[config.mk]
export PLATFORM = asap7
export DESIGN_NAME = branch_offset_encoder
export DESIGN_NICKNAME = d
export VERILOG_FILES = /design/src/rtl/branch_pkg.sv /design/src/rtl/offset_range_check.sv /design/src/rtl/branch_offset_encoder.sv
export SDC_FILE = /design/constraint.sdc
export NUM_CORES = 1
export LEC_CHECK = 0
export BUFFER_PORTS_ARGS = -buffer_cell BUFx2_ASAP7_75t_R
export CAP_MARGIN = 25
export CORE_MARGIN = 1.2
export CORE_UTILIZATION = 52
export CORNER = TC
export CTS_CLUSTER_SIZE = 12
export DETAILED_ROUTE_END_ITERATION = 10
export MAX_ROUTING_LAYER = M5
export PLACE_DENSITY = 0.8
export SYNTH_ARGS = -nofsm -noshare
export SYNTH_HDL_FRONTEND = slang
export SYNTH_HIERARCHICAL = 1
export SYNTH_MINIMUM_KEEP_SIZE = 0
export SYNTH_SLANG_ARGS = --single-unit
export TNS_END_PERCENT = 1
[constraint.sdc]
# times in ps, capacitances in fF
create_clock -name CLK -period 335 [get_ports CLK]
set_input_delay 33.5 -clock CLK [delete_from_list [all_inputs] [get_ports CLK]]
set_output_delay 33.5 -clock CLK [all_outputs]
set_load 0.5 [all_outputs]
[src/rtl/branch_pkg.sv]
// Shared definitions for the branch-offset encoding path.
// Latency: n/a (package only).
// Backpressure: n/a (package only).
//
// Holds the default field/address widths, the legal byte-offset window for
// those defaults, and the packed response record used by consumers of the
// encoder and the assembler checker.
package branch_pkg;

  // Default width of the encoded signed word-offset field.
  localparam int OFFSET_W_DEF = 8;

  // Default byte-address width.
  localparam int ADDR_W_DEF = 32;

  // Legal byte-offset window (TARGET - PC_PLUS4) for the default field width.
  // The field counts words, so the byte range is the signed field range * 4:
  // -128*4 = -512 up to +127*4 = +508.
  localparam int MIN_BYTE_OFFSET = -(1 << (OFFSET_W_DEF + 1));
  localparam int MAX_BYTE_OFFSET = (1 << (OFFSET_W_DEF + 1)) - 4;

  // One encoded result: the truncated offset plus both error flags.
  typedef struct packed {
    logic [OFFSET_W_DEF-1:0] offset;
    logic                    align_err;
    logic                    range_err;
  } rsp_t;

endpackage : branch_pkg

[src/rtl/offset_range_check.sv]
// Encodes a byte difference into a signed word offset and flags range/alignment faults.
// Latency: purely combinational, zero cycles.
// Backpressure: none; output follows input every cycle.
//
// Ports:
//   diff      in  ADDR_W    byte difference TARGET - PC_PLUS4 (modulo 2^ADDR_W)
//   offset    out OFFSET_W  diff[OFFSET_W+1:2]; truncated bits even when an error is flagged
//   align_err out 1         diff is not a multiple of 4
//   range_err out 1         word offset does not fit a signed OFFSET_W-bit field
module offset_range_check
  import branch_pkg::*;
#(
  parameter int OFFSET_W = OFFSET_W_DEF,
  parameter int ADDR_W   = ADDR_W_DEF
) (
  input  logic [ADDR_W-1:0]   diff,
  output logic [OFFSET_W-1:0] offset,
  output logic                align_err,
  output logic                range_err
);

  // Bits from the field's sign bit up to the MSB of the difference. The
  // slice deliberately includes diff[OFFSET_W+1] itself, so "every bit equal
  // to the field sign" reduces to "slice is all ones or all zeros".
  localparam int UPPER_W = ADDR_W - OFFSET_W - 1;

  logic [UPPER_W-1:0] upper;

  assign upper     = diff[ADDR_W-1:OFFSET_W+1];
  assign offset    = diff[OFFSET_W+1:2];
  assign align_err = |diff[1:0];
  // Sign extension of the field reproduces diff only if no upper bit differs.
  assign range_err = !((&upper) || !(|upper));

endmodule : offset_range_check

[src/rtl/branch_offset_encoder.sv]
// Two-stage pipeline turning a branch target address into an encoded word offset.
// Latency: response valid one edge after the accepting edge when the output stage is free.
// Backpressure: valid/ready; REQ_READY drops only when both stages are full and RSP_READY is low.
//
// Ports:
//   CLK        in  1         sole clock, rising edge
//   RESET      in  1         asynchronous, active-high reset
//   REQ_VALID  in  1         request present
//   REQ_READY  out 1         request accepted this cycle (no path from REQ_VALID)
//   PC_PLUS4   in  ADDR_W    address of the instruction after the branch
//   TARGET     in  ADDR_W    branch target byte address
//   RSP_VALID  out 1         response present
//   RSP_READY  in  1         consumer takes the response
//   OFFSET     out OFFSET_W  encoded word offset, meaningful only without error flags
//   ALIGN_ERR  out 1         target - PC_PLUS4 not a multiple of 4
//   RANGE_ERR  out 1         word offset does not fit the signed field
//   ERR_COUNT  out 8         saturating count of erroneous responses handed off
module branch_offset_encoder
  import branch_pkg::*;
#(
  parameter int OFFSET_W = OFFSET_W_DEF,
  parameter int ADDR_W   = ADDR_W_DEF
) (
  input  logic                CLK,
  input  logic                RESET,
  input  logic                REQ_VALID,
  output logic                REQ_READY,
  input  logic [ADDR_W-1:0]   PC_PLUS4,
  input  logic [ADDR_W-1:0]   TARGET,
  output logic                RSP_VALID,
  input  logic                RSP_READY,
  output logic [OFFSET_W-1:0] OFFSET,
  output logic                ALIGN_ERR,
  output logic                RANGE_ERR,
  output logic [7:0]          ERR_COUNT
);

  // Stage 1: raw byte difference.
  logic              v1;
  logic [ADDR_W-1:0] diff_q;

  // Stage 2: valid bit for the output register (payload lives in the outputs).
  logic              v2;

  // Stage-advance enables.
  logic adv1;
  logic adv2;

  // Combinational encode of stage-1 contents.
  logic [OFFSET_W-1:0] chk_offset;
  logic                chk_align;
  logic                chk_range;

  logic rsp_xfer;

  // The output stage can take new data when it is empty or being drained;
  // stage 1 can refill when it is empty or moving forward. Stage 1 moves
  // forward whenever stage 2 can take it, so a bubble is never parked in
  // front of an empty output stage.
  assign adv2      = !v2 || RSP_READY;
  assign adv1      = !v1 || adv2;
  assign REQ_READY = adv1;
  assign RSP_VALID = v2;
  assign rsp_xfer  = v2 && RSP_READY;

  offset_range_check #(
    .OFFSET_W (OFFSET_W),
    .ADDR_W   (ADDR_W)
  ) u_check (
    .diff      (diff_q),
    .offset    (chk_offset),
    .align_err (chk_align),
    .range_err (chk_range)
  );

  // Stage 1 register. The difference wraps modulo 2^ADDR_W, which is what
  // makes e.g. PC 0 -> target 0xFFFF_FFFC come out as -4.
  always_ff @(posedge CLK or posedge RESET) begin
    if (RESET) begin
      v1     <= 1'b0;
      diff_q <= '0;
    end else if (adv1) begin
      v1 <= REQ_VALID;
      if (REQ_VALID) begin
        diff_q <= TARGET - PC_PLUS4;
      end
    end
  end

  // Stage 2 / output register. Payload only reloads when stage 1 holds a
  // real request, so outputs stay put through stalls and bubbles.
  always_ff @(posedge CLK or posedge RESET) begin
    if (RESET) begin
      v2        <= 1'b0;
      OFFSET    <= '0;
      ALIGN_ERR <= 1'b0;
      RANGE_ERR <= 1'b0;
    end else if (adv2) begin
      v2 <= v1;
      if (v1) begin
        OFFSET    <= chk_offset;
        ALIGN_ERR <= chk_align;
        RANGE_ERR <= chk_range;
      end
    end
  end

  // Error counter: counts erroneous responses as they are handed off and
  // sticks at all-ones rather than wrapping.
  always_ff @(posedge CLK or posedge RESET) begin
    if (RESET) begin
      ERR_COUNT <= 8'd0;
    end else if (rsp_xfer && (ALIGN_ERR || RANGE_ERR) && (ERR_COUNT != 8'hFF)) begin
      ERR_COUNT <= ERR_COUNT + 8'd1;
    end
  end

endmodule : branch_offset_encoder

[asap7_excerpts/config.mk]
# Excerpt of asap7/config.mk
# The design's config.mk overrides what is set with ?=.
export DONT_USE_CELLS          = *x1p*_ASAP7* *xp*_ASAP7*
export DONT_USE_CELLS          += SDF* ICG*
export IO_PLACER_H             ?= M4
export IO_PLACER_V             ?= M5
export MIN_ROUTING_LAYER       ?= M2
export MIN_CLK_ROUTING_LAYER   ?= M4
export MAX_ROUTING_LAYER       ?= M7
[asap7_excerpts/tech.lef]
# Excerpt of asap7/lef/asap7_tech_1x_201209.lef
LAYER M1
  TYPE ROUTING ;
  DIRECTION VERTICAL ;
  PITCH 0.036 ;
  WIDTH 0.018 ;
END M1
LAYER M2
  TYPE ROUTING ;
  DIRECTION HORIZONTAL ;
  WIDTH 0.018 ;
  PITCH 0.045 0.036 ;
END M2
LAYER M3
  TYPE ROUTING ;
  DIRECTION VERTICAL ;
  PITCH 0.036 ;
  WIDTH 0.018 ;
END M3
LAYER M4
  TYPE ROUTING ;
  DIRECTION HORIZONTAL ;
  PITCH 0.048 ;
  WIDTH 0.024 ;
END M4
LAYER M5
  TYPE ROUTING ;
  DIRECTION VERTICAL ;
  PITCH 0.048 ;
  WIDTH 0.024 ;
END M5
LAYER M6
  TYPE ROUTING ;
  DIRECTION HORIZONTAL ;
  PITCH 0.064 ;
  WIDTH 0.032 ;
END M6
LAYER M7
  TYPE ROUTING ;
  DIRECTION VERTICAL ;
  PITCH 0.064 ;
  WIDTH 0.032 ;
  TYPE ROUTING ;
  DIRECTION VERTICAL ;
END M7
# Excerpt of asap7/lef/asap7sc7p5t_28_R_1x_220121a.lef
SITE asap7sc7p5t
  CLASS CORE ;
  SIZE 0.054 BY 0.270 ;
END asap7sc7p5t
[asap7_excerpts/setRC.tcl]
# Excerpt of asap7/setRC.tcl
# kohm/um and fF/um, for estimates until the routed wires are extracted.
set_layer_rc -layer M2 -resistance 4.62311E-02 -capacitance 1.84542E-01
set_layer_rc -layer M3 -resistance 3.63251E-02 -capacitance 1.53955E-01
set_layer_rc -layer M4 -resistance 2.03083E-02 -capacitance 1.89434E-01
set_layer_rc -layer M5 -resistance 1.93005E-02 -capacitance 1.71593E-01
set_layer_rc -layer M6 -resistance 1.18619E-02 -capacitance 1.76146E-01
set_layer_rc -layer M7 -resistance 1.25311E-02 -capacitance 1.47030E-01
set_wire_rc -signal -resistance 3.23151E-02 -capacitance 1.73323E-01
set_wire_rc -clock -resistance 5.13971E-02 -capacitance 1.44549E-01
[asap7_excerpts/cells.lib]
/* Parts of the Liberty data used for synthesis and timing (excerpt, values as in the source).
   Cells: for some kinds of gate, the type with the most total area after synthesis (run 1). It also
   covers part of the worst setup path after layout (run 1). Some of that path's arcs have their
   delay table, with only the index points near the path's slews and loads. Of an arc's conditions,
   only those that set its delay on the path are kept. The other tables are samples, cut to their
   first index points. All files have the units and conditions of the first. Other cells, attributes
   and tables are omitted. */
/* asap7/lib/NLDM/asap7sc7p5t_OA_RVT_TT_nldm_211120.lib.gz */
library (asap7sc7p5t_OA_RVT_TT_nldm_211120) {
  delay_model : table_lookup;
  capacitive_load_unit (1,ff);
  leakage_power_unit : "1pW";
  time_unit : "1ps";
  voltage_unit : "1V";
  input_threshold_pct_fall : 50;
  input_threshold_pct_rise : 50;
  nom_temperature : 25;
  nom_voltage : 0.7;
  output_threshold_pct_fall : 50;
  output_threshold_pct_rise : 50;
  slew_lower_threshold_pct_fall : 10;
  slew_lower_threshold_pct_rise : 10;
  slew_upper_threshold_pct_fall : 90;
  slew_upper_threshold_pct_rise : 90;
  operating_conditions (PVT_0P7V_25C) {
    process : 1;
    temperature : 25;
    voltage : 0.7;
  }
  lu_table_template (delay_template_7x7_x1) {
    variable_1 : input_net_transition;
    variable_2 : total_output_net_capacitance;
  }
  cell (OAI21x1_ASAP7_75t_R) {
    area : 0.11664;
    pin (Y) {
      direction : output;
      function : "(!A1 * !A2) + (!B)";
      max_capacitance : 46.08;
      timing () {
        related_pin : "A2";
        timing_sense : negative_unate;
        timing_type : combinational;
        cell_rise (delay_template_7x7_x1) {
          index_1 ("20, 40, 80");
          index_2 ("0.72, 1.44, 2.88");
          values ( \
            "14.1583, 17.2087, 22.8561", \
            "17.7709, 21.4119, 27.9083", \
            "22.9054, 27.3503, 35.5232" \
          );
        }
      }
    }
    pin (A1) {
      direction : input;
      capacitance : 1.1124;
      rise_capacitance : 1.1124;
      fall_capacitance : 1.09705;
    }
    pin (A2) {
      direction : input;
      capacitance : 0.952497;
      rise_capacitance : 0.952497;
      fall_capacitance : 0.952422;
    }
    pin (B) {
      direction : input;
      capacitance : 1.25069;
      rise_capacitance : 1.24855;
      fall_capacitance : 1.25069;
    }
  }
}
/* asap7/lib/NLDM/asap7sc7p5t_SEQ_RVT_TT_nldm_220123.lib */
library (asap7sc7p5t_SEQ_RVT_TT_nldm_220123) {
  lu_table_template (delay_template_7x7) {
    variable_1 : input_net_transition;
    variable_2 : total_output_net_capacitance;
  }
  power_lut_template (passive_power_template_7x1) {
    variable_1 : input_transition_time;
  }
  cell (DFFASRHQNx1_ASAP7_75t_R) {
    area : 0.37908;
    leakage_power () {
      value : 288.555;
    }
    pin (QN) {
      direction : output;
      function : "IQN";
      max_capacitance : 46.08;
      timing () {
        related_pin : "CLK";
        timing_sense : non_unate;
        timing_type : rising_edge;
        cell_fall (delay_template_7x7) {
          index_1 ("10, 20, 40");
          index_2 ("1.44, 2.88");
          values ( \
            "59.8579, 68.9454", \
            "63.2169, 72.3062", \
            "68.8819, 77.9739" \
          );
        }
      }
    }
    pin (CLK) {
      direction : input;
      capacitance : 0.462899;
      rise_capacitance : 0.462899;
      fall_capacitance : 0.461096;
      internal_power () {
        when : "(!D * !RESETN * !SETN * !QN)";
        rise_power (passive_power_template_7x1) {
          index_1 ("5, 10");
          values ( \
            "0.267014, 0.264108" \
          );
        }
      }
    }
    pin (D) {
      direction : input;
      capacitance : 0.561679;
      rise_capacitance : 0.561679;
      fall_capacitance : 0.558755;
    }
    pin (RESETN) {
      direction : input;
      capacitance : 0.73979;
      rise_capacitance : 0.73979;
      fall_capacitance : 0.737324;
    }
    pin (SETN) {
      direction : input;
      capacitance : 1.07945;
      rise_capacitance : 1.07724;
      fall_capacitance : 1.07945;
    }
    ff (IQN,IQNN) {
      clear : "!SETN";
      clocked_on : "CLK";
      next_state : "!D";
      preset : "!RESETN";
    }
  }
}
/* asap7/lib/NLDM/asap7sc7p5t_SIMPLE_RVT_TT_nldm_211120.lib.gz */
library (asap7sc7p5t_SIMPLE_RVT_TT_nldm_211120) {
  lu_table_template (delay_template_7x7_x1) {
    variable_1 : input_net_transition;
    variable_2 : total_output_net_capacitance;
  }
  cell (AND2x2_ASAP7_75t_R) {
    area : 0.08748;
    leakage_power () {
      value : 149.786;
    }
    pin (Y) {
      direction : output;
      function : "(A * B)";
      max_capacitance : 92.16;
    }
    pin (A) {
      direction : input;
      capacitance : 0.483326;
      rise_capacitance : 0.483326;
      fall_capacitance : 0.470103;
    }
    pin (B) {
      direction : input;
      capacitance : 0.526322;
      rise_capacitance : 0.526025;
      fall_capacitance : 0.526322;
    }
  }
  cell (OR3x1_ASAP7_75t_R) {
    area : 0.08748;
    pin (Y) {
      direction : output;
      function : "(A) + (B) + (C)";
      max_capacitance : 46.08;
      timing () {
        related_pin : "C";
        timing_sense : positive_unate;
        timing_type : combinational;
        cell_rise (delay_template_7x7_x1) {
          index_1 ("10, 20, 40");
          index_2 ("1.44, 2.88");
          values ( \
            "19.159, 25.0419", \
            "22.2542, 28.1275", \
            "26.787, 32.7036" \
          );
        }
      }
    }
    pin (A) {
      direction : input;
      capacitance : 0.591509;
      rise_capacitance : 0.591509;
      fall_capacitance : 0.589412;
    }
    pin (B) {
      direction : input;
      capacitance : 0.553062;
      rise_capacitance : 0.541743;
      fall_capacitance : 0.553062;
    }
    pin (C) {
      direction : input;
      capacitance : 0.553348;
      rise_capacitance : 0.540973;
      fall_capacitance : 0.553348;
    }
  }
  cell (XNOR2x2_ASAP7_75t_R) {
    area : 0.16038;
    leakage_power () {
      value : 236.537;
    }
    pin (Y) {
      direction : output;
      function : "(A * B) + (!A * !B)";
      max_capacitance : 92.16;
      timing () {
        related_pin : "B";
        timing_sense : positive_unate;
        timing_type : combinational;
        when : "A";
        cell_rise (delay_template_7x7_x1) {
          index_1 ("5, 10");
          index_2 ("1.44, 2.88");
          values ( \
            "22.3553, 26.1395", \
            "23.8582, 27.6292" \
          );
        }
      }
    }
    pin (A) {
      direction : input;
      capacitance : 0.972655;
      rise_capacitance : 0.968393;
      fall_capacitance : 0.972655;
    }
    pin (B) {
      direction : input;
      capacitance : 0.940348;
      rise_capacitance : 0.940348;
      fall_capacitance : 0.83577;
    }
  }
}
Cells and area after synthesis (run 1), for the excerpt's cell types
{ "synth_cells_by_type": {"columns": ["cell_type", "count", "area_um2"], "rows": [
  ["DFFASRHQNx1", 52, 19.712],
  ["XNOR2x2", 39, 6.255],
  ["AND2x2", 71, 6.211],
  ["OAI21x1", 7, 0.816],
  ["OR3x1", 7, 0.612],
  ["other types (36)", 392, 38.856],
  ["all cells", 568, 72.463]
]} }

Cell delays on the worst setup path of the routed design (run 1)
With extracted wires. A load is pins plus wire; the timer also models wire resistance, so a delay can differ from the table's value at that load.
{ "layout_path_start": {"path_type": "register -> register", "launch_clock_arrival_ps": 57.1} }
{ "layout_path_arcs": {"columns": ["cell_type", "pins", "edges", "wire_delay_in_ps", "in_slew_ps", "output_load_fF", "arc_delay_ps"], "rows": [
  ["DFFASRHQNx1", "CLK to QN", "rise to fall", 0.0, 25.4, 1.87, 67.4],
  ["OR4x1", "C to Y", "fall to fall", 0.1, 31.4, 0.82, 41.8],
  ["OR4x1", "D to Y", "fall to fall", 0.1, 14.7, 2.26, 46.2],
  ["OAI21x1", "A2 to Y", "fall to rise", 0.2, 25.6, 2.62, 23.2],
  ["OR3x1", "C to Y", "rise to rise", 0.2, 35.6, 2.29, 29.2],
  ["OR2x2", "B to Y", "rise to rise", 0.3, 24.3, 2.65, 26.9],
  ["OR3x1", "C to Y", "rise to rise", 0.2, 16.6, 2.51, 25.4],
  ["OR2x2", "B to Y", "rise to rise", 0.4, 26.1, 1.02, 23.6],
  ["XNOR2x2", "B to Y", "rise to rise", 0.1, 9.7, 0.86, 22.2]
]} }
{ "layout_capture": {"arrival_time_ps": 364.6, "required_ps": 378.8, "path_slack_ps": 14.2} }

==> flow_summary.rst, run 1 <==
.. list-table::
   :header-rows: 1

   * - Metric
     - Value
   * - Placer's final routability congestion estimate
     - 0.657
   * - Worst clock skew
     - 3.84 ps
   * - HPWL after detailed placement
     - 1170 microns
   * - Number of detailed-route iterations in the first pass
     - 4
   * - CTS buffer count
     - 5
   * - Wire length the detailed router placed on M2
     - 556 microns
   * - Worst IR drop on VDD
     - 0.00321 V
   * - Distinct cells, synth
     - 41
   * - Via count
     - 5382
   * - Pin count of the biggest net entering global routing
     - 53
   * - Number of warning messages in the yosys log
     - 33
   * - Filler cell count
     - 739
   * - Endpoint arrival time on the critical path
     - 365 ps
   * - Count of antenna diodes in the layout
     - 0
   * - Total track usage
     - 0.110
   * - Worst Hold Endpoint
     - RSP_VALID
   * - DRC Markers
     - 0
   * - Post-layout minimum cycle time
     - 321 ps
   * - Pwr dens
     - 8620 nW/um^2
   * - Pre-CTS setup slack
     - -0.111 ps
   * - Maximum Capacitance Violations
     - 0
   * - Standard cell core area
     - 136 sq um
   * - CTS clk-pin slew, worst paths
     - 25 ps
   * - Measured slew at the worst slew-check pin
     - 226 ps
   * - Number of nets in the finished design
     - 772
   * - Start-to-end type of the worst setup path
     - register to register
   * - Count of routing violations after the opening detailed-route iteration
     - 133
   * - Most frequently used flop master after synthesis
     - DFFASRHQNx1_ASAP7_75t_R
   * - Standard-cell row count
     - 43
   * - Proportion of layout cells with a drive suffix above 1
     - 0.435
   * - Boundary Pins
     - 88
   * - Cell area after synthesis
     - 72.5 sq um
   * - Routed Wire Length
     - 1390 microns
   * - CP Launch Type
     - register
   * - Largest cells by area after synthesis
     - DFFASRHQNx1_ASAP7_75t_R 27%, XNOR2x2_ASAP7_75t_R 8.6%, AND2x2_ASAP7_75t_R 8.6%
   * - Smallest setup slack after layout
     - 14.2 ps
   * - Crit Path Max Fanout
     - 3
   * - Post-synthesis sequential element count
     - 52
   * - Max Transition Viols Final
     - 0
   * - Number of clock sinks
     - 52
   * - Sequential cell area
     - 19.7 sq um
   * - Reg2Reg Depth
     - 8
   * - Number of global-route vias before repair
     - 5146
   * - Share of flip-flops with an asynchronous set or reset after synthesis
     - 1.00
   * - Global-route wire length before repair
     - 2290 microns
   * - Start point of the worst hold path
     - RSP_READY
   * - Overall power of the completed layout
     - 724 uW
   * - Mean number of vias per cell
     - 6.81
   * - Die Y-Extent
     - 14.2 microns
   * - CTS tree
     - built
   * - Worst Hold Margin
     - 2.40 ps
   * - Worst r2r src
     - ERR_COUNT[5]
   * - Data required, critical path
     - 379 ps
   * - Unrepaired setup endpoints after global routing
     - false
   * - Leak Pwr
     - 56.7 nW
   * - Synth top area share
     - 0.272
   * - Highest metal used
     - M5
   * - Max Clock Freq
     - 3.12 GHz
   * - Hold Path Class
     - input port to register
   * - Total count of hold-check failures in the final report
     - 0
   * - Port buffer count
     - 87
   * - Number of cells on the worst hold path
     - 3
   * - Post-DRT Antenna Nets
     - 0
   * - Resized cells post-CTS
     - 0
   * - Clock tree root buffer cell
     - BUFx4_ASAP7_75t_R
   * - Post-detailed-route wirelength per cell
     - 1.76 microns
   * - Count of endpoints failing setup in the final report
     - 0
   * - Cell type with the highest aggregate area in the netlist
     - DFFASRHQNx1_ASAP7_75t_R
   * - DIE WIDTH
     - 14.2 microns
   * - Clock Path Buffers
     - 2
   * - Post-synthesis sequential area ratio
     - 0.272
   * - Footprint of the multi-input gates
     - 47.3 sq um
   * - Syn Inst Count
     - 568
   * - Status
     - complete, no violations
   * - Avg Inst Size Synth
     - 0.128 sq um
   * - R2R Setup Slk
     - 14 ps
   * - Total gr overflow
     - 0
   * - Overall die area
     - 202 sq um
   * - Number of levels in the clock H-tree
     - 2
   * - M3 wire length
     - 688 microns
   * - Area grow syn2layout
     - 16.0%
   * - Worst-skew pair later-pin latency
     - 58 ps
   * - Worst relative slew slack
     - 0.294
   * - Final worst path period share
     - 0.958
   * - Nature of the critical path endpoint
     - register
   * - Initial Utilization
     - 0.533
   * - Worst reg2reg path endpoint
     - ERR_COUNT[6]
   * - M4 wire length
     - 93 microns
area by class of cell:
| cell class | instances | share of cell area |
|---|---|---|
| multi-input cells | 404 | 0.563 |
| well taps | 86 | 0.0298 |
| flip-flops and latches | 52 | 0.235 |
| clock buffers | 8 | 0.0130 |
| tie cells | 52 | 0.0271 |
| repair buffers | 96 | 0.0847 |
| inverters | 92 | 0.0481 |
flip-flops by register name, summed over array words and instances, names as in the netlist:
| register | flops |
|---|---|
| OFFSET | 8 |
| RSP_VALID | 1 |
| ERR_COUNT | 8 |
| ALIGN_ERR | 1 |
| RANGE_ERR | 1 |
| diff_q | 32 |
| v1 | 1 |
worst max-delay path, cell delays in order (launching register included):
cell	delay, ps
DFFASRHQNx1_ASAP7_75t_R	67
OR4x1_ASAP7_75t_R	42
OR4x1_ASAP7_75t_R	46
OAI21x1_ASAP7_75t_R	23
OR3x1_ASAP7_75t_R	29
OR2x2_ASAP7_75t_R	27
OR3x1_ASAP7_75t_R	25
OR2x2_ASAP7_75t_R	24
XNOR2x2_ASAP7_75t_R	22
through the flow:
stage,area (sq um),cells,utilization,TNS (ps)
floorplan,74.7,619,-,0
global placement,82.9,781,0.609,0
detailed placement,82.9,781,0.609,-0.111
CTS,84.0,790,0.618,0
global route,84.0,790,0.618,0
finish,84.0,790,0.618,0
worst max path at each step:
| stage | startpoint | end | slack [ps] | cells past startpoint |
|---|---|---|---|---|
| after floorplan | ERR_COUNT[4] | ERR_COUNT[6] | 22 | 8 |
| after global placement | PC_PLUS4[0] | diff_q[28] | 6 | 11 |
| after detailed placement | PC_PLUS4[0] | diff_q[28] | -0.1 | 11 |
| after CTS | ERR_COUNT[5] | ERR_COUNT[6] | 14 | 8 |
| after global routing | RSP_VALID | ERR_COUNT[6] | 6 | 8 |
| final | ERR_COUNT[5] | ERR_COUNT[6] | 14 | 8 |
layer usage:
layer / global-route usage / vias to the layer above
M7: - / -
M6: - / 0
M5: 0.0226 / 0
M4: 0.0124 / 48
M3: 0.178 / 297
M2: 0.197 / 2884
M1: - / 2153
report_power, final:
group,internal (mW),switching [mW],total [mW]
combinational,0.188,0.163,0.351
clock,0.0620,0.0558,0.118
sequential,0.229,0.0258,0.255
cell usage after synthesis (3+ instances only):
| master | n |
|---|---|
| NAND2x1_ASAP7_75t_R | 23 |
| NOR2x1_ASAP7_75t_R | 6 |
| DFFASRHQNx1_ASAP7_75t_R | 52 |
| XNOR2x1_ASAP7_75t_R | 5 |
| OA211x2_ASAP7_75t_R | 5 |
| AND3x1_ASAP7_75t_R | 19 |
| OR4x1_ASAP7_75t_R | 8 |
| AO31x2_ASAP7_75t_R | 17 |
| AND4x1_ASAP7_75t_R | 13 |
| OA21x2_ASAP7_75t_R | 18 |
| MAJx2_ASAP7_75t_R | 11 |
| OA31x2_ASAP7_75t_R | 4 |
| OR2x2_ASAP7_75t_R | 10 |
| AO221x1_ASAP7_75t_R | 8 |
| OR3x1_ASAP7_75t_R | 7 |
| XOR2x2_ASAP7_75t_R | 17 |
| XNOR2x2_ASAP7_75t_R | 39 |
| AO21x1_ASAP7_75t_R | 65 |
| AND2x2_ASAP7_75t_R | 71 |
| AOI22x1_ASAP7_75t_R | 4 |
| BUFx2_ASAP7_75t_R | 18 |
| AO22x1_ASAP7_75t_R | 3 |
| NAND3x1_ASAP7_75t_R | 3 |
| AOI211x1_ASAP7_75t_R | 3 |
| AOI21x1_ASAP7_75t_R | 6 |
| OAI21x1_ASAP7_75t_R | 7 |
| INVx1_ASAP7_75t_R | 92 |
| AO32x1_ASAP7_75t_R | 15 |
cell families after synthesis:
kind of cell             synth area share
AO/OA/AOI/OAI                       0.278
other                            0.000604
flip-flops                          0.272
adder cells (fa/ha/maj)            0.0227
buffers and inverters              0.0748
XOR/XNOR                            0.138
AND/OR/NAND/NOR                     0.213
timing repair:
| action | in CTS | in global routing |
|---|---|---|
| hold buffers | 1 | 0 |
| hold endpoints to repair | 1 | 0 |
| setup buffers | 0 | 0 |
layout by cell type, fill, tap and decap left out, types with 17 or more instances in the layout:
cell type,count
INVx1_ASAP7_75t_R,91
BUFx2_ASAP7_75t_R,88
AND2x2_ASAP7_75t_R,71
AO21x1_ASAP7_75t_R,65
DFFASRHQNx1_ASAP7_75t_R,52
TIEHIx1_ASAP7_75t_R,52
XNOR2x2_ASAP7_75t_R,39
NAND2x1_ASAP7_75t_R,23
AND3x1_ASAP7_75t_R,19
OA21x2_ASAP7_75t_R,18
AO31x2_ASAP7_75t_R,17
XOR2x2_ASAP7_75t_R,17
Power figures use the tool's default switching activity.
==> run 2: changes to the inputs <==
--- a/config.mk
+++ b/config.mk
@@ -16,7 +16,5 @@
 export PLACE_DENSITY = 0.8
 export SYNTH_ARGS = -nofsm -noshare
 export SYNTH_HDL_FRONTEND = slang
-export SYNTH_HIERARCHICAL = 1
-export SYNTH_MINIMUM_KEEP_SIZE = 0
 export SYNTH_SLANG_ARGS = --single-unit
 export TNS_END_PERCENT = 1
==> flow_summary.rst, run 2 <==
.. list-table::
   :header-rows: 1

   * - Metric
     - Value
   * - Status
     - complete, no violations
   * - DP Area
     - 82.5 sq um
   * - Worst Hold Endpoint
     - RSP_VALID
   * - Cell area after synthesis
     - 71.0 sq um
   * - P_int
     - 443 uW
   * - Most frequently used flop master after synthesis
     - DFFASRHQNx1_ASAP7_75t_R
   * - Placer's final routability congestion estimate
     - 0.631
   * - Number of warning messages in the yosys log
     - 1
   * - Post-synthesis sequential element count
     - 52
   * - Maximum Capacitance Violations
     - 0
   * - M4 wire length
     - 113 microns
   * - Largest cells by area after synthesis
     - DFFASRHQNx1_ASAP7_75t_R 28%, XNOR2x2_ASAP7_75t_R 8.4%, AO21x1_ASAP7_75t_R 7.4%
   * - CTS buffer count
     - 5
   * - CTS clk-pin slew, worst paths
     - 26 ps
   * - Number of detailed-route iterations in the first pass
     - 4
   * - Cell class contributing the biggest share of worst-path delay
     - simple AND/OR/NAND/NOR gates
   * - Cts-stage hold buffer count
     - 2
   * - Net load switching power
     - 246 uW
   * - Worst r2r src
     - RSP_VALID
   * - Share of the synthesized area in compound gates (AO/OA/AOI/OAI)
     - 0.292
   * - Max Clock Freq
     - 3.31 GHz
   * - Master of the slowest instance on the critical path
     - DFFASRHQNx1_ASAP7_75t_R
   * - Post-layout minimum cycle time
     - 302 ps
   * - Global-route wire length before repair
     - 2310 microns
   * - Leak Pwr
     - 54.7 nW
   * - Reg2Reg Depth
     - 5
   * - Standard cell core area
     - 132 sq um
   * - Syn Inst Count
     - 537
   * - Proportion of layout cells with a drive suffix above 1
     - 0.410
   * - Data required, critical path
     - 374 ps
   * - Initial Utilization
     - 0.540
   * - Start-to-end type of the worst setup path
     - register to register
   * - Worst reg2reg path endpoint
     - diff_q[19]
   * - Clock Path Buffers
     - 2
   * - Number of nets in the finished design
     - 755
   * - DRC Markers
     - 0
   * - Area grow syn2layout
     - 17.4%
   * - Wire length the detailed router placed on M2
     - 524 microns
   * - Unrepaired setup endpoints after global routing
     - false
   * - Max Transition Viols Final
     - 0
   * - Worst Hold Margin
     - 3.92 ps
   * - Total track usage
     - 0.113
   * - Synth top area share
     - 0.277
   * - Final worst path period share
     - 0.902
   * - Sequential group share of total power
     - 0.394
   * - Simple-gate portion of the synthesized area
     - 0.226
   * - Worst IR drop on VDD
     - 0.00304 V
   * - Number of global-route vias before repair
     - 5083
   * - Overall die area
     - 198 sq um
   * - Hold Path Class
     - input port to register
   * - Total gr overflow
     - 0
   * - CP peak stage delay
     - 77 ps
   * - Total count of hold-check failures in the final report
     - 0
   * - DIE WIDTH
     - 14.1 microns
   * - Die Y-Extent
     - 14.1 microns
   * - Worst clock skew
     - 3.33 ps
   * - CP Launch Type
     - register
   * - Resized cells post-CTS
     - 0
   * - Leading cell type in the layout, fill and taps excluded
     - BUFx2_ASAP7_75t_R
   * - Share of the synthesized netlist area taken by xor and xnor gates
     - 0.132
   * - Number of clock sinks
     - 52
   * - Biggest registers after layout
     - diff_q x32, ERR_COUNT x8, OFFSET x8
   * - Share of flip-flops with an asynchronous set or reset after synthesis
     - 1.00
   * - Post-detailed-route wirelength per cell
     - 1.80 microns
   * - Post-DRT Antenna Nets
     - 0
   * - Setup Fix Bufs, Post-CTS
     - 0
   * - Biggest register
     - diff_q
   * - R2R Setup Slk
     - 33 ps
   * - Max FFs per register
     - 32
   * - Clk network pwr share
     - 0.139
   * - Via count
     - 5338
   * - Number of levels in the clock H-tree
     - 2
   * - Clock tree root buffer cell
     - BUFx4_ASAP7_75t_R
   * - Final instance area
     - 83.4 sq um
   * - Nature of the critical path endpoint
     - register
   * - Worst-skew pair later-pin latency
     - 58 ps
   * - Distinct cells, synth
     - 37
   * - Boundary Pins
     - 88
   * - Final core area utilization
     - 0.634
   * - Post-synthesis share of cell area spent on full adders, half adders and majority gates
     - 0.0213
   * - Post-synthesis sequential area ratio
     - 0.277
   * - Cell type with the highest aggregate area in the netlist
     - DFFASRHQNx1_ASAP7_75t_R
   * - Switching fraction of total power
     - 0.357
   * - Dominant combinational cell family by area after synthesis
     - compound AO/OA/AOI/OAI gates
   * - HPWL after detailed placement
     - 1200 microns
   * - Worst path cell trace
     - OR3x1, NAND2x1, NOR2x1, OA211x2, AOI221x1
   * - Endpoint arrival time on the critical path
     - 341 ps
   * - Count of antenna diodes in the layout
     - 0
   * - Port buffer count
     - 87
   * - Mean number of vias per cell
     - 6.93
   * - Count of routing violations after the opening detailed-route iteration
     - 179
   * - Most frequent cells in the layout
     - 89 x BUFx2_ASAP7_75t_R, 63 x INVx1_ASAP7_75t_R, 60 x AO21x1_ASAP7_75t_R
   * - M3 wire length
     - 699 microns
   * - CTS tree
     - built
   * - Standard-cell row count
     - 42
   * - Worst relative slew slack
     - 0.300
   * - Crit Path Max Fanout
     - 10
   * - Avg Inst Size Synth
     - 0.132 sq um
   * - Post-synth top cells
     - 64 x INVx1_ASAP7_75t_R, 60 x AO21x1_ASAP7_75t_R, 52 x DFFASRHQNx1_ASAP7_75t_R
   * - Pwr dens
     - 8260 nW/um^2
   * - Pin count of the biggest net entering global routing
     - 53
   * - Start point of the worst hold path
     - RSP_READY
   * - Most repeated cell in the gate-level netlist after synthesis
     - INVx1_ASAP7_75t_R
   * - Portion of total power attributed to combinational logic
     - 0.466
   * - Number of buffer and inverter instances along the worst setup path
     - 0
   * - Non-filler instance count after layout
     - 770
   * - Measured slew at the worst slew-check pin
     - 224 ps
   * - Number of cells on the worst hold path
     - 3
   * - Routed Wire Length
     - 1390 microns
   * - Count of endpoints failing setup in the final report
     - 0
   * - Placed Cells
     - 761
## run 2: cell count changes after synthesis, moves of 4 or more
cell	delta
NAND2x1_ASAP7_75t_R	+6
AND2x2_ASAP7_75t_R	-22
INVx1_ASAP7_75t_R	-28
AND3x1_ASAP7_75t_R	+4
NOR2x1_ASAP7_75t_R	+21
AO21x1_ASAP7_75t_R	-5
BUFx2_ASAP7_75t_R	-8
AOI21x1_ASAP7_75t_R	+4
## run 2: final cells by class
class | instances | area (sq um)
Fill cell | 756 | 48.2
Tie cell | 52 | 2.27
Clock buffer | 6 | 0.714
Sequential cell | 52 | 19.7
Clock inverter | 1 | 0.0875
Multi-Input combinational cell | 409 | 47.7
Tap cell | 84 | 2.45
Inverter | 65 | 2.89
Timing Repair Buffer | 101 | 7.60
## run 2: cells by family after synthesis
logic type      Yosys count
flops                    52
compound gates          165
other cells               1
fa+ha+maj                11
buf+inv                  75
simple gates            175
xor+xnor                 58
## run 2: tightest hold or removal path: cells and delay by family
kind / cells / cell delay (ps)
buffers and inverters: 2 / 34
AOI/OAI and AO/OA: 1 / 10
## run 2: how the worst max path moves through the flow
| stage | start | endpoint | slack (ps) | cells past startpoint |
|---|---|---|---|---|
| after floorplan | TARGET[0] | diff_q[28] | 26 | 10 |
| after global placement | TARGET[0] | diff_q[30] | -3 | 12 |
| after detailed placement | TARGET[0] | diff_q[30] | -9 | 12 |
| after CTS | RSP_VALID | diff_q[19] | 31 | 5 |
| after global routing | RSP_VALID | diff_q[19] | 15 | 5 |
| final | RSP_VALID | diff_q[19] | 33 | 5 |
## run 2: per-stage QoR
stage | power (mW) | setup slack [ps] | TNS (ps)
4_1_cts | 0.692 | 31.0 | 0
2_1_floorplan | 0.517 | 25.7 | 0
3_5_place_dp | 0.598 | -8.80 | -23.2
6_report | 0.689 | 32.8 | 0
5_1_grt | 0.716 | 15.3 | 0
3_3_place_gp | 0.591 | -2.64 | -4.28
## run 2: power groups by stage
stage	logic, mW	clock network (mW)	registers (mW)
2_1_floorplan	0.247	0	0.270
3_3_place_gp	0.316	0	0.275
3_5_place_dp	0.321	0	0.277
4_1_cts	0.322	0.0974	0.272
5_1_grt	0.339	0.103	0.274
6_report	0.322	0.0961	0.272
## run 2: per-layer routing
layer	vias up	part of all wire	global-route usage
M7	-	0	-
M6	0	0	-
M5	0	0.035	0.0219
M4	45	0.081	0.0141
M3	272	0.50	0.185
M2	2894	0.38	0.199
M1	2127	-	-
